$ cat src/rtl/bst_mem_pkg.sv
// Shared types for the BST memory path.
// REQ_INS / REQ_SRCH identify the two requesters on the shared memory port.
// req_t bundles one request at the default widths.
// arb_state_t is the arbiter grant-lock state.
package bst_mem_pkg;

   localparam int BST_ADDR_W  = 16;
   localparam int BST_DATA_W  = 32;
   localparam int BST_MAX_OUT = 8;

   typedef enum logic {REQ_INS = 1'b0, REQ_SRCH = 1'b1} req_id_t;

   typedef struct packed {
      logic                  rd;
      logic                  wr;
      logic [BST_ADDR_W-1:0] addr;
      logic [BST_DATA_W-1:0] wr_data;
   } req_t;

   typedef enum logic {ARB_OPEN = 1'b0, ARB_LOCKED = 1'b1} arb_state_t;

endpackage

$ cat src/rtl/rd_tag_fifo.sv
// Tag FIFO that records which requester issued each outstanding read.
// The width is 1 bit and dout is first-word fall-through.
// Ports:
//   aclk, aresetn  clock and async active-low reset
//   push, din      write one tag
//   pop            drop the head tag; dout is the current head
//   full, empty    occupancy flags
// Push while full is legal only together with pop. The arbiter guarantees this.
module rd_tag_fifo #(
   parameter int DEPTH = 8
) (
   input  logic aclk,
   input  logic aresetn,
   input  logic push,
   input  logic pop,
   input  logic din,
   output logic dout,
   output logic full,
   output logic empty
);

   localparam int AW = $clog2(DEPTH);

   // One extra pointer bit tells full apart from empty when the indices match.
   logic [AW:0]      r_wr_ptr;
   logic [AW:0]      r_rd_ptr;
   logic [DEPTH-1:0] r_mem;

   always_ff @(posedge aclk or negedge aresetn) begin
      if (!aresetn) begin
         r_wr_ptr <= '0;
         r_rd_ptr <= '0;
         r_mem    <= '0;
      end else begin
         if (push) begin
            r_mem[r_wr_ptr[AW-1:0]] <= din;
            r_wr_ptr                <= r_wr_ptr + 1'b1;
         end
         if (pop) begin
            r_rd_ptr <= r_rd_ptr + 1'b1;
         end
      end
   end

   assign empty = (r_wr_ptr == r_rd_ptr);
   assign full  = (r_wr_ptr[AW] != r_rd_ptr[AW]) &&
                  (r_wr_ptr[AW-1:0] == r_rd_ptr[AW-1:0]);
   assign dout  = r_mem[r_rd_ptr[AW-1:0]];

endmodule

$ cat src/rtl/mem_request_arbiter.sv
// Round-robin merge of the insert/delete engine (ins_*) and the search engine
// (srch_*) onto the single mem_* request port.
// Read data comes back in order and is returned to whichever engine issued the read.
// Ports:
//   aclk, aresetn                      clock, async active-low reset
//   ins_* / srch_*                     per-engine request and read-return signals
//   mem_valid/ready/rd/wr/addr/wr_data request port toward memory_driver
//   mem_rd_valid/mem_rd_data           in-order read response
//   err_unexp_rd, err_illegal          sticky protocol error flags
//
// state      | meaning
// ARB_OPEN   | no grant held; winner picked combinationally each cycle
// ARB_LOCKED | grant_q presented last cycle without mem_ready; keep driving it
module mem_request_arbiter
   import bst_mem_pkg::*;
#(
   parameter int RAM_ADDR_WIDTH  = BST_ADDR_W,
   parameter int RAM_DATA_WIDTH  = BST_DATA_W,
   parameter int MAX_OUTSTANDING = BST_MAX_OUT
) (
   input  logic                      aclk,
   input  logic                      aresetn,
   input  logic                      ins_valid,
   output logic                      ins_ready,
   input  logic                      ins_rd,
   input  logic                      ins_wr,
   input  logic [RAM_ADDR_WIDTH-1:0] ins_addr,
   input  logic [RAM_DATA_WIDTH-1:0] ins_wr_data,
   output logic                      ins_rd_valid,
   output logic [RAM_DATA_WIDTH-1:0] ins_rd_data,
   input  logic                      srch_valid,
   output logic                      srch_ready,
   input  logic                      srch_rd,
   input  logic                      srch_wr,
   input  logic [RAM_ADDR_WIDTH-1:0] srch_addr,
   input  logic [RAM_DATA_WIDTH-1:0] srch_wr_data,
   output logic                      srch_rd_valid,
   output logic [RAM_DATA_WIDTH-1:0] srch_rd_data,
   output logic                      mem_valid,
   input  logic                      mem_ready,
   output logic                      mem_rd,
   output logic                      mem_wr,
   output logic [RAM_ADDR_WIDTH-1:0] mem_addr,
   output logic [RAM_DATA_WIDTH-1:0] mem_wr_data,
   input  logic                      mem_rd_valid,
   input  logic [RAM_DATA_WIDTH-1:0] mem_rd_data,
   output logic                      err_unexp_rd,
   output logic                      err_illegal
);

   arb_state_t r_state, w_state_nxt;
   req_id_t    r_grant, w_grant_nxt;
   req_id_t    r_rr_ptr, w_rr_nxt;
   req_id_t    w_winner;
   logic       w_win_valid;
   logic       w_hs;
   logic       w_full, w_empty, w_tag;
   logic       w_rd_blocked, w_cand_ins, w_cand_srch;
   logic       w_sel_ins, w_pop, w_push;

   // A response in this cycle frees a slot, so a full FIFO still takes a read.
   assign w_rd_blocked = w_full & ~mem_rd_valid;
   assign w_cand_ins   = ins_valid  & ~(ins_rd  & w_rd_blocked);
   assign w_cand_srch  = srch_valid & ~(srch_rd & w_rd_blocked);

   always_ff @(posedge aclk or negedge aresetn) begin
      if (!aresetn) begin
         r_state  <= ARB_OPEN;
         r_grant  <= REQ_INS;
         r_rr_ptr <= REQ_INS;
      end else begin
         r_state  <= w_state_nxt;
         r_grant  <= w_grant_nxt;
         r_rr_ptr <= w_rr_nxt;
      end
   end

   always_comb begin
      w_state_nxt = ARB_OPEN;
      w_grant_nxt = r_grant;
      w_rr_nxt    = r_rr_ptr;
      w_winner    = r_grant;
      w_win_valid = 1'b0;
      case (r_state)
         ARB_OPEN: begin
            if (w_cand_ins && w_cand_srch) w_winner = r_rr_ptr;
            else if (w_cand_srch)          w_winner = REQ_SRCH;
            else                           w_winner = REQ_INS;
            w_win_valid = w_cand_ins | w_cand_srch;
         end
         ARB_LOCKED: begin
            w_winner    = r_grant;
            w_win_valid = (r_grant == REQ_INS) ? ins_valid : srch_valid;
         end
         default: ;
      endcase
      // Outputs are held low while reset is asserted, not just after the next edge.
      mem_valid = w_win_valid & aresetn;
      w_hs      = mem_valid & mem_ready;
      if (mem_valid && !mem_ready) begin
         w_state_nxt = ARB_LOCKED;
         w_grant_nxt = w_winner;
      end else if (w_hs) begin
         w_rr_nxt = (w_winner == REQ_INS) ? REQ_SRCH : REQ_INS;
      end
   end

   assign w_sel_ins   = (w_winner == REQ_INS);
   assign mem_rd      = mem_valid & (w_sel_ins ? ins_rd : srch_rd);
   assign mem_wr      = mem_valid & (w_sel_ins ? ins_wr : srch_wr);
   assign mem_addr    = mem_valid ? (w_sel_ins ? ins_addr : srch_addr) : '0;
   assign mem_wr_data = mem_valid ? (w_sel_ins ? ins_wr_data : srch_wr_data) : '0;
   assign ins_ready   = w_hs &  w_sel_ins;
   assign srch_ready  = w_hs & ~w_sel_ins;

   assign w_push = w_hs & mem_rd;
   assign w_pop  = mem_rd_valid & ~w_empty & aresetn;

   rd_tag_fifo #(.DEPTH(MAX_OUTSTANDING)) u_tag_fifo (
      .aclk   (aclk),
      .aresetn(aresetn),
      .push   (w_push),
      .pop    (w_pop),
      .din    (w_winner == REQ_SRCH),
      .dout   (w_tag),
      .full   (w_full),
      .empty  (w_empty)
   );

   assign ins_rd_valid  = w_pop & ~w_tag;
   assign srch_rd_valid = w_pop &  w_tag;
   assign ins_rd_data   = ins_rd_valid  ? mem_rd_data : '0;
   assign srch_rd_data  = srch_rd_valid ? mem_rd_data : '0;

   always_ff @(posedge aclk or negedge aresetn) begin
      if (!aresetn) begin
         err_unexp_rd <= 1'b0;
         err_illegal  <= 1'b0;
      end else begin
         if (mem_rd_valid && w_empty) err_unexp_rd <= 1'b1;
         if (w_hs && (mem_rd == mem_wr)) err_illegal <= 1'b1;
      end
   end

endmodule

$ cat config.mk
export PLATFORM = asap7
export DESIGN_NAME = mem_request_arbiter
export DESIGN_NICKNAME = d
export VERILOG_FILES = /design/src/rtl/bst_mem_pkg.sv /design/src/rtl/rd_tag_fifo.sv /design/src/rtl/mem_request_arbiter.sv
export SDC_FILE = /design/constraint.sdc
export NUM_CORES = 1
export LEC_CHECK = 0
export ABC_CLOCK_PERIOD_IN_PS = 300
export BUFFER_PORTS_ARGS = -buffer_cell BUFx2_ASAP7_75t_R
export CORE_ASPECT_RATIO = 0.9
export CORE_MARGIN = 1
export CORE_UTILIZATION = 42
export CORNER = BC
export DETAILED_ROUTE_END_ITERATION = 7
export PLACE_DENSITY = 0.84
export SYNTH_ARGS = -nofsm -noshare
export SYNTH_HDL_FRONTEND = slang
export SYNTH_SLANG_ARGS = --single-unit
$ cat constraint.sdc
# times in ps, capacitances in fF
create_clock -name aclk -period 300 [get_ports aclk]
set_input_delay 15 -clock aclk [delete_from_list [all_inputs] [get_ports aclk]]
set_output_delay 15 -clock aclk [all_outputs]
set_load 1 [all_outputs]
==> flow_summary.toml, run 1 <==
[placement]
pre_cts_slack_ps = 20.31
port_buffers = 258
dp_hpwl_mm = 1.137
place_area_um2 = 60.71
place.gp.congestion = 0.5710

[sta]
setup_viol = 44
finClkSkew_ps = 2.970
rsz0062_at_grt = "yes"
final.setup.worst_slack_ps = -8.289
worstMarginPinSlew_ps = 57.50
max_clock_freq_ghz = 3.244
finalCritPeriodShare_pct = 102.8
slew_headroom_pct = 82.03
final-hold-violation-count = 0
min_period_ps = 308.3
drv_slew = 0

[drt]
vias_per_cell = 6.146
first_pass_iters = 3
dr_wl_m3_um = 623
drt_first_iter_violations = 159
route.detailed.drc = 0
wl_m4_um = 212
vias = 4468
wl_per_cell_um = 1.926
ant_nets = 0
m2_length_um = 438
routed.top_layer = "M5"
drt_wl_total_mm = 1.400

[cts]
cts_tree = "done"
clockBufferDepth = 2
cts_made_buffers = 3
cts.clk_slew.worst_paths_ps = 26
clk_latency_ps = 35
root_buffer = "BUFx2"
cts_num_sinks = 21
h-tree-depth = 1

[finish]
drive_above_1_share_pct = 74.13
n_antenna_cell = 0
n_fill_cell = 489
multi_input_area_um2 = 29.73
regArea_um2 = 7.961
syn2layout_area_growth_pct = 61.43
nets = 800
stdcell_area_um2 = 64.56

[synth]
synth.distinct_cells = 29
yosysSeqAreaShare_pct = 19.91
yosys_warnings = 1
syn_area_per_cell_um2 = 0.1064
ys_ff_latch = 21
syn_area_um2 = 39.99
syn_inst = 376

[power_and_ir_drop]
p_sw_share_pct = 38.04
switchingPower_w = 0.0003829
pwr-share-clk_pct = 5.0
power.share.combinational_pct = 75.7
irDropWorstVdd_uv = 5718
power_leakage_nw = 45.40
power_density_nw_per_um2 = 15590
seq_power_share_pct = 19.3
p_int_w = 0.0006235

[worst_setup_path]
crit_family = "compound AO/OA/AOI/OAI gates"
cp_slowest_cell = "DFFASRHQNx1"
critical_path_buf_inv_count = 2
arrival_ps = 293
path_cells = "XNOR2x2, OR5x1, OA211x2, OA21x2, BUFx6f, AND2x4, AO21x1, AND2x2, BUFx3"
worstPathMaxFanout = 9
worstPathRequired_ps = 285
cp_slowest_stage_delay_ps = 50
worst_setup_path_start_kind = "flip-flop"
path_class = "reg2out"
critPathCaptureType = "primary output"

[die]
start_util_pct = 43.98
num_io_pins = 259
die_w_um = 12.29
row_count = 33
coreArea_um2 = 90.94
dieArea_um2 = 138.3
fp.dieH_um = 11.26

[run_status]
violations = "setup timing"
status = "finished with violations"

[hold_path]
hold_class = "in2async"

[global_route]
first_global_vias = 4424
grt_max_degree = 35
grt_pass1_wl_mm = 2.112
grt_util_all_layers_pct = 11.68
grt_overflow = 0

[flow_run]
drv_cap = 0
-- synthesized netlist by cell type --
library cell  instances  share of area [%]
OR2x2                 2               0.44
BUFx6f                1               0.36
NAND2x1              10                2.2
AO21x2                1               0.26
OR4x1                 2               0.51
OA21x2                4                1.0
AND4x1                7                1.8
AND3x1                8                1.7
XOR2x1                1               0.44
AO21x1               55                 12
NOR2x1                3               0.66
TIEHIx1               1               0.11
NAND3x1               1               0.40
OR3x1                 4               0.87
INVx1                18                2.0
AOI21x1               6                1.7
DFFASRHQNx1          21                 20
BUFx3                 3               0.66
BUFx4f                1               0.29
AND5x1                3               0.87
OA211x2               9                2.6
XNOR2x1               1               0.44
AND2x2              167                 37
XOR2x2                6                2.4
OR5x1                 5                1.5
XNOR2x2               4                1.6
OAI21x1               6                1.7
BUFx2                25                4.6
OA22x2                1               0.36
-- registers in the layout (all words and copies together) (netlist names) --
signal,cells
r_rr_ptr,1
err_illegal,1
r_grant,1
u_tag_fifo.r_wr_ptr,4
r_state,1
u_tag_fifo.r_mem,8
u_tag_fifo.r_rd_ptr,4
err_unexp_rd,1
-- final timing paths --
path | start | slack, ps | to | depth (start not counted)
max in group asynchronous | aresetn | 252 | u_tag_fifo.r_rd_ptr[0]$_DFFE_PN0P_ | 4
setup reg to reg | u_tag_fifo.r_wr_ptr[3]$_DFFE_PN0P_ | 14 | u_tag_fifo.r_wr_ptr[1]$_DFFE_PN0P_ | 9
hold reg to reg | err_illegal$_DFFE_PN0P_ | 37 | err_illegal$_DFFE_PN0P_ | 1
min in group aclk | mem_rd_valid | 5 | err_unexp_rd$_DFFE_PN0P_ | 4
setup / recovery | u_tag_fifo.r_wr_ptr[3]$_DFFE_PN0P_ | -8 | mem_addr[13] | 9
hold / removal | aresetn | 4 | u_tag_fifo.r_mem[4]$_DFFE_PN0P_ | 3
-- kinds of logic after synthesis --
logic type | share of synthesized area, %
AND/OR/NAND/NOR | 47.47
AO/OA/AOI/OAI | 19.80
buffers and inverters | 7.838
flip-flops | 19.91
XOR/XNOR | 4.885
other | 0.1094
-- worst reg2reg max path: cells and delay by family, from the launching register on --
| family | cells | stage delay (ps) |
|---|---|---|
| AOI/OAI and AO/OA | 3 | 64 |
| xor gates and xnor gates | 2 | 51 |
| buffers and inverters | 2 | 51 |
| DFF | 1 | 50 |
| and+or+nand+nor | 2 | 58 |
-- cells in the final DEF, fill, tap and decap left out, drive strengths merged, types with 2 or more instances in the layout --
| master | instances |
|---|---|
| OR5 | 5 |
| OR4 | 2 |
| OR3 | 4 |
| AND5 | 3 |
| AND3 | 8 |
| NAND2 | 10 |
| OR2 | 2 |
| XNOR2 | 5 |
| XOR2 | 7 |
| OAI21 | 6 |
| AOI21 | 6 |
| BUF | 294 |
| TIEHI | 21 |
| DFFASRHQN | 21 |
| AND2 | 167 |
| NOR2 | 3 |
| AND4 | 7 |
| INV | 18 |
| OA211 | 9 |
| OA21 | 5 |
| AO21 | 56 |
-- routing by layer --
| metal | vias up | track usage, % |
|---|---|---|
| M7 | - | 0 |
| M6 | 0 | 0 |
| M5 | 0 | 5.226 |
| M4 | 138 | 6.700 |
| M3 | 399 | 22.76 |
| M2 | 2158 | 22.73 |
| M1 | 1773 | - |
-- power groups by stage --
stage	combinational (W)	clock, W	sequential, W
2_1_floorplan	0.000506	0	0.000198
3_3_place_gp	0.000682	0	0.000200
3_5_place_dp	0.000691	0	0.000201
4_1_cts	0.000744	0.0000513	0.000194
5_1_grt	0.000792	0.0000538	0.000197
6_report	0.000762	0.0000504	0.000194
-- cell type report --
type | instances | area share, %
tie | 21 | 1.423
inverter | 18 | 1.220
timing repair buffer | 290 | 35.55
sequential | 21 | 12.33
tap | 66 | 2.981
multi-input combinational | 307 | 46.05
clock buffer | 4 | 0.4517
-- repair_timing --
action	4_1_cts	5_1_grt
pin swaps	2	6
endpoints found under the hold margin	22	0
endpoints found under the setup margin	50	52
resized for setup	32	27
setup buffers	7	0
gates cloned	7	0
hold buffers	4	0
-- stage by stage --
step / utilization [%] / power (W) / instances / TNS (ps) / hold WS (ps)
final: 71.00 / 0.001006 / 727 / -230.6 / 3.882
after global routing: 71.00 / 0.001043 / 727 / -471.5 / 3.981
after CTS: 69.65 / 0.0009889 / 726 / -28.20 / 3.404
after detailed placement: 66.76 / 0.0008917 / 704 / 0 / 28.69
after global placement: 66.76 / 0.0008819 / 704 / 0 / 28.68
after floorplan: - / 0.0007038 / 396 / 0 / -1.904
Note: power is estimated with default switching activity, not from simulation.
==> run 2, diff against run 1 <==
- SETUP_SLACK_MARGIN: default -> 20.0
==> run 2 against run 1 <==
Compared with the run above: the run still ends with setup timing unresolved; register-to-register slack improved by 4 ps; cell count rose by 1.9%; largest power group unchanged; maximum frequency rose by 0.36%; largest cell class unchanged; utilization rose by 3.3 points; clock skew barely moved; die area did not move; via count rose by 2.8%; critical path type unchanged; hold slack improved by 0.18 ps.
==> flow_summary.toml, run 2 (same netlist as run 1, synthesis figures left out) <==
[run_status]
status = "finished with violations"
violations = "setup timing"

[placement]
port_buffers = 258
dp_hpwl_mm = 1.137
dp_cells = 704
place_area_um2 = 60.71
place.gp.congestion = 0.5710
pre_cts_slack_ps = 20.31

[cts]
h-tree-depth = 1
cts_made_buffers = 3
clk_latency_ps = 35
cts.clk_slew.worst_paths_ps = 27
root_buffer = "BUFx2"
cts_num_sinks = 21
clockBufferDepth = 2
cts_tree = "done"

[power_and_ir_drop]
power_leakage_nw = 48.66
pwr-share-clk_pct = 4.7
power_density_nw_per_um2 = 15710
power.share.combinational_pct = 77.0
seq_power_share_pct = 18.3
irDropWorstVdd_uv = 5963
p_total_w = 0.001062
p_sw_share_pct = 37.84
p_int_w = 0.0006599
switchingPower_w = 0.0004017

[sta]
final-hold-violation-count = 0
worstMarginPinSlew_ps = 56.79
finalCritPeriodShare_pct = 102.4
max_clock_freq_ghz = 3.256
finClkSkew_ps = 3.002
min_period_ps = 307.2
slew_headroom_pct = 82.25
final.setup.worst_slack_ps = -7.173
tns_ps = -143.1
setup_viol = 40
drv_slew = 0
rsz0062_at_grt = "yes"

[drt]
first_pass_iters = 2
drt_first_iter_violations = 153
wl_per_cell_um = 1.981
drt_wl_total_mm = 1.468
vias_per_cell = 6.201
vias = 4595
ant_nets = 0
route.detailed.drc = 0

[worst_setup_path]
worstPathMaxFanout = 6
rr_worst_depth = 10
critPathCaptureType = "primary output"
timing.rr.end = "u_tag_fifo.r_wr_ptr[1]$_DFFE_PN0P_"
arrival_ps = 292
worst_setup_path_start_kind = "flip-flop"
regToRegStartpoint = "u_tag_fifo.r_wr_ptr[3]$_DFFE_PN0P_"
r2r_setup_slack_ps = 18
path_class = "reg2out"
worstPathRequired_ps = 285

[die]
num_io_pins = 259
fp.dieH_um = 11.26
row_count = 33
start_util_pct = 43.98
coreArea_um2 = 90.94
dieArea_um2 = 138.3
die_w_um = 12.29

[global_route]
first_global_vias = 4529
grt_pass1_wl_mm = 2.199
grt_overflow = 0
grt_util_all_layers_pct = 12.21
grt_max_degree = 34

[finish]
nets = 814
final_cell_mix = "BUFx2, AND2x2, AO21x1"
n_antenna_cell = 0
top_register = "u_tag_fifo.r_mem"
stdcell_area_um2 = 67.59
reg.largest.list = "u_tag_fifo.r_mem x8, u_tag_fifo.r_rd_ptr x4, u_tag_fifo.r_wr_ptr x4"
layoutNonFillerInstCount = 741
drive_above_1_share_pct = 74.52
mostFrequentLayoutCell = "BUFx2"
largest_register_ffs = 8
syn2layout_area_growth_pct = 69.01

[flow_run]
drv_cap = 0

[hold_path]
hold_class = "in2async"
## run 2: cell count changes in the layout (fill, tap and decap cells not counted), sizes merged
cell | before | now
AOI21 | 6 | 7
BUF | 294 | 307
## run 2: layout make-up
type,instances,area (um2)
multi-input cells,308,30.43
well taps,66,1.925
inverters,18,0.7873
flip-flops and latches,21,7.961
tie cells,21,0.9185
repair buffers,303,25.28
fillers,461,23.34
clock buffers,4,0.2916
## run 2: stage by stage
step	util [%]	hold WS, ps
after detailed placement	66.76	28.69
after global placement	66.76	28.68
after global routing	74.33	4.785
final	74.33	4.064
after floorplan	-	-1.904
after CTS	72.65	3.404
## run 2: repair_timing
item                       4_1_cts  5_1_grt
hold endpoints to repair        22        0
gates cloned                    10        3
pin swaps                        4       15
hold buffers                     4        0
setup buffers                   13        3
resized for setup               66       27
setup endpoints to repair      100      101
## run 2: how the worst max path moves through the flow
| stage | start | end | depth (start not counted) |
|---|---|---|---|
| floorplan | u_tag_fifo.r_wr_ptr[3]$_DFFE_PN0P_ | mem_wr_data[28] | 9 |
| global placement | u_tag_fifo.r_rd_ptr[3]$_DFFE_PN0P_ | mem_wr_data[16] | 9 |
| detailed placement | u_tag_fifo.r_rd_ptr[3]$_DFFE_PN0P_ | u_tag_fifo.r_wr_ptr[1]$_DFFE_PN0P_ | 8 |
| CTS | u_tag_fifo.r_wr_ptr[3]$_DFFE_PN0P_ | mem_wr_data[13] | 9 |
| global route | u_tag_fifo.r_wr_ptr[3]$_DFFE_PN0P_ | mem_wr_data[13] | 9 |
| finish | u_tag_fifo.r_wr_ptr[3]$_DFFE_PN0P_ | mem_addr[10] | 10 |
## run 2: per-layer routing
layer	wire [um]	track usage, %
M2	461	24.12
M3	658	24.25
M4	219	6.294
M5	128	5.134
M6	0	0
M7	0	0
## run 2: power groups by stage
stage,clock (W),sequential (W),combinational (W)
finish,0.0000503,0.000194,0.000817
global route,0.0000534,0.000197,0.000847
CTS,0.0000513,0.000194,0.000786
detailed placement,0,0.000201,0.000691
global placement,0,0.000200,0.000682
floorplan,0,0.000198,0.000506
## run 2: worst max-delay path, cell delays in order, from the launching register on
cell,delay (ps)
DFFASRHQNx1,50
XNOR2x2,27
OR5x1,39
BUFx3,18
OAI21x1,17
OA21x2,30
BUFx6f,19
AND2x4,15
AO21x1,12
AND2x2,15
BUFx3,12
==> run 3, diff against run 2 <==
- CORE_ASPECT_RATIO: 0.9 -> 1.5
==> run 3 against run 2 <==
Compared with the run above: the run still ends with setup timing unresolved; design area up 0.78%; flip-flop and latch count is the same; first-iteration DRC count decreased by 45%; global-route usage shrank 0.69 points; combinational power about the same; register-to-register slack got worse by 15 ps; critical path type unchanged.
==> flow_summary.toml, run 3 (same netlist as run 1, synthesis figures left out) <==
[run_status]
status = "finished with violations"
violations = "setup timing"

[die]
die_w_um = 9.967
row_count = 43
coreArea_um2 = 92.16
dieArea_um2 = 139.1
num_io_pins = 259
start_util_pct = 43.40
fp.dieH_um = 13.95

[sta]
drv_slew = 0
final-hold-violation-count = 0
finClkSkew_ps = 2.636
min_period_ps = 308.6
tns_ps = -254.4
finalCritPeriodShare_pct = 102.9
max_clock_freq_ghz = 3.241
final.setup.worst_slack_ps = -8.573
setup_viol = 48
slew_headroom_pct = 79.52
rsz0062_at_grt = "yes"
worstMarginPinSlew_ps = 65.52

[global_route]
first_global_vias = 4368
grt_pass1_wl_mm = 2.112
grt_overflow = 0
grt_max_degree = 39
grt_util_all_layers_pct = 11.52

[hold_path]
hold_class = "in2reg"
hold-path-cell-count = 4

[cts]
cts_num_sinks = 21
root_buffer = "BUFx4"
cts_made_buffers = 3
h-tree-depth = 1
clk_latency_ps = 40
cts.clk_slew.worst_paths_ps = 19
clockBufferDepth = 2
cts_tree = "done"

[finish]
layoutNonFillerInstCount = 762
n_antenna_cell = 0
n_fill_cell = 422
reg.largest.list = "u_tag_fifo.r_mem x8, u_tag_fifo.r_rd_ptr x4, u_tag_fifo.r_wr_ptr x4"
final_util_pct = 73.91
mostFrequentLayoutCell = "BUFx2"
drive_above_1_share_pct = 74.85
syn2layout_area_growth_pct = 70.32
final_cell_mix = "BUFx2, AND2x2, AO21x1"
top_register = "u_tag_fifo.r_mem"
nets = 815
largest_register_ffs = 8

[power_and_ir_drop]
power_leakage_nw = 48.65
switchingPower_w = 0.0004018
seq_power_share_pct = 17.9
p_sw_share_pct = 36.94
p_int_w = 0.0006860
power.share.combinational_pct = 74.8
power_density_nw_per_um2 = 15970
pwr-share-clk_pct = 7.3
irDropWorstVdd_uv = 6261

[worst_setup_path]
worstPathMaxFanout = 12
critPathCaptureType = "primary output"
cp_slowest_stage_delay_ps = 49
worst_setup_path_start_kind = "flip-flop"
path_class = "reg2out"
arrival_ps = 294
path_cells = "XOR2x2, OR5x1, OA211x2, OA21x2, BUFx12f, AND2x4, AO21x1, AND2x2, BUFx3"
worstPathRequired_ps = 285
rr_worst_depth = 11
cp_slowest_cell = "DFFASRHQNx1"

[drt]
route.detailed.drc = 0
vias_per_cell = 5.913
first_pass_iters = 4
ant_nets = 0
vias = 4506
wl_per_cell_um = 1.852
drt_first_iter_violations = 84
drt_wl_total_mm = 1.411

[placement]
port_buffers = 258
dp_hpwl_mm = 1.091
dp_cells = 724
place.gp.congestion = 0.5950

[flow_run]
drv_cap = 0
==> run 3: cell count changes in the layout (fill, tap and decap cells not counted), moves of 2 or more <==
| cell | delta |
|---|---|
| BUFx3 | -6 |
| BUFx4 | +2 |
| AND2x4 | +2 |
| BUFx12f | -2 |
| AND3x1 | -2 |
| AND2x2 | -2 |
| BUFx2 | +8 |
==> run 3: what timing repair did <==
item | CTS | global route
resized for setup | 57 | 28
cloned | 4 | 4
setup endpoints to repair | 103 | 109
endpoints found under the hold margin | 22 | 0
pin swaps | 5 | 16
hold buffers | 3 | 0
setup buffers | 12 | 11
==> run 3: area by class of cell <==
class / count / area [um2] / share of cell area [%]
inverter: 18 / 0.7873 / 1.156
tie: 21 / 0.9185 / 1.348
clock buffer: 4 / 0.5395 / 0.7920
timing repair buffer: 305 / 24.83 / 36.45
multi-input combinational: 307 / 30.57 / 44.88
sequential: 21 / 7.961 / 11.69
tap: 86 / 2.508 / 3.682
==> run 3: final timing paths <==
path	endpoint	slack, ps	start
setup reg to reg	u_tag_fifo.r_wr_ptr[1]$_DFFE_PN0P_	3	u_tag_fifo.r_rd_ptr[1]$_DFFE_PN0P_
min in group asynchronous	err_illegal$_DFFE_PN0P_	13	aresetn
hold reg to reg	err_unexp_rd$_DFFE_PN0P_	37	err_unexp_rd$_DFFE_PN0P_
max in group asynchronous	u_tag_fifo.r_mem[1]$_DFFE_PN0P_	271	aresetn
setup / recovery	mem_wr_data[16]	-9	u_tag_fifo.r_rd_ptr[1]$_DFFE_PN0P_
hold / removal	err_unexp_rd$_DFFE_PN0P_	0.8	mem_rd_valid
==> run 3: metal layers <==
layer / wire length, um / vias to the layer above / track usage [%]
M1: - / 1805 / -
M2: 416 / 2203 / 21.24
M3: 636 / 437 / 22.82
M4: 300 / 61 / 9.371
M5: 59 / 0 / 3.161
M6: 0 / 0 / 0
M7: 0 / - / 0
==> run 3: worst max-delay path, delay by kind of cell (launching register included) <==
kind                   cells  cell delay, ps
AND/OR/NAND/NOR            3              68
XOR/XNOR                   1              24
flip-flops                 1              49
AO/OA/AOI/OAI              3              73
buffers and inverters      2              32
==> run 3: power groups by stage <==
| stage | Combinational [W] | Clock [W] | Sequential [W] |
|---|---|---|---|
| 2_1_floorplan | 0.000506 | 0 | 0.000198 |
| 3_3_place_gp | 0.000681 | 0 | 0.000199 |
| 3_5_place_dp | 0.000688 | 0 | 0.000200 |
| 4_1_cts | 0.000765 | 0.0000801 | 0.000194 |
| 5_1_grt | 0.000842 | 0.0000833 | 0.000196 |
| 6_report | 0.000814 | 0.0000796 | 0.000194 |
==> run 3: per-stage QoR <==
| stage | total power (W) | hold WS, ps | worst slack [ps] | instance area [um2] |
|---|---|---|---|---|
| after floorplan | 0.0007038 | -1.904 | 35.53 | 40.87 |
| after global placement | 0.0008804 | 27.22 | 24.69 | 61.29 |
| after detailed placement | 0.0008883 | 27.77 | 21.23 | 61.29 |
| after CTS | 0.001039 | 1.058 | -3.474 | 65.76 |
| after global routing | 0.001121 | 2.260 | -14.38 | 68.12 |
| final | 0.001088 | 0.8297 | -8.573 | 68.12 |
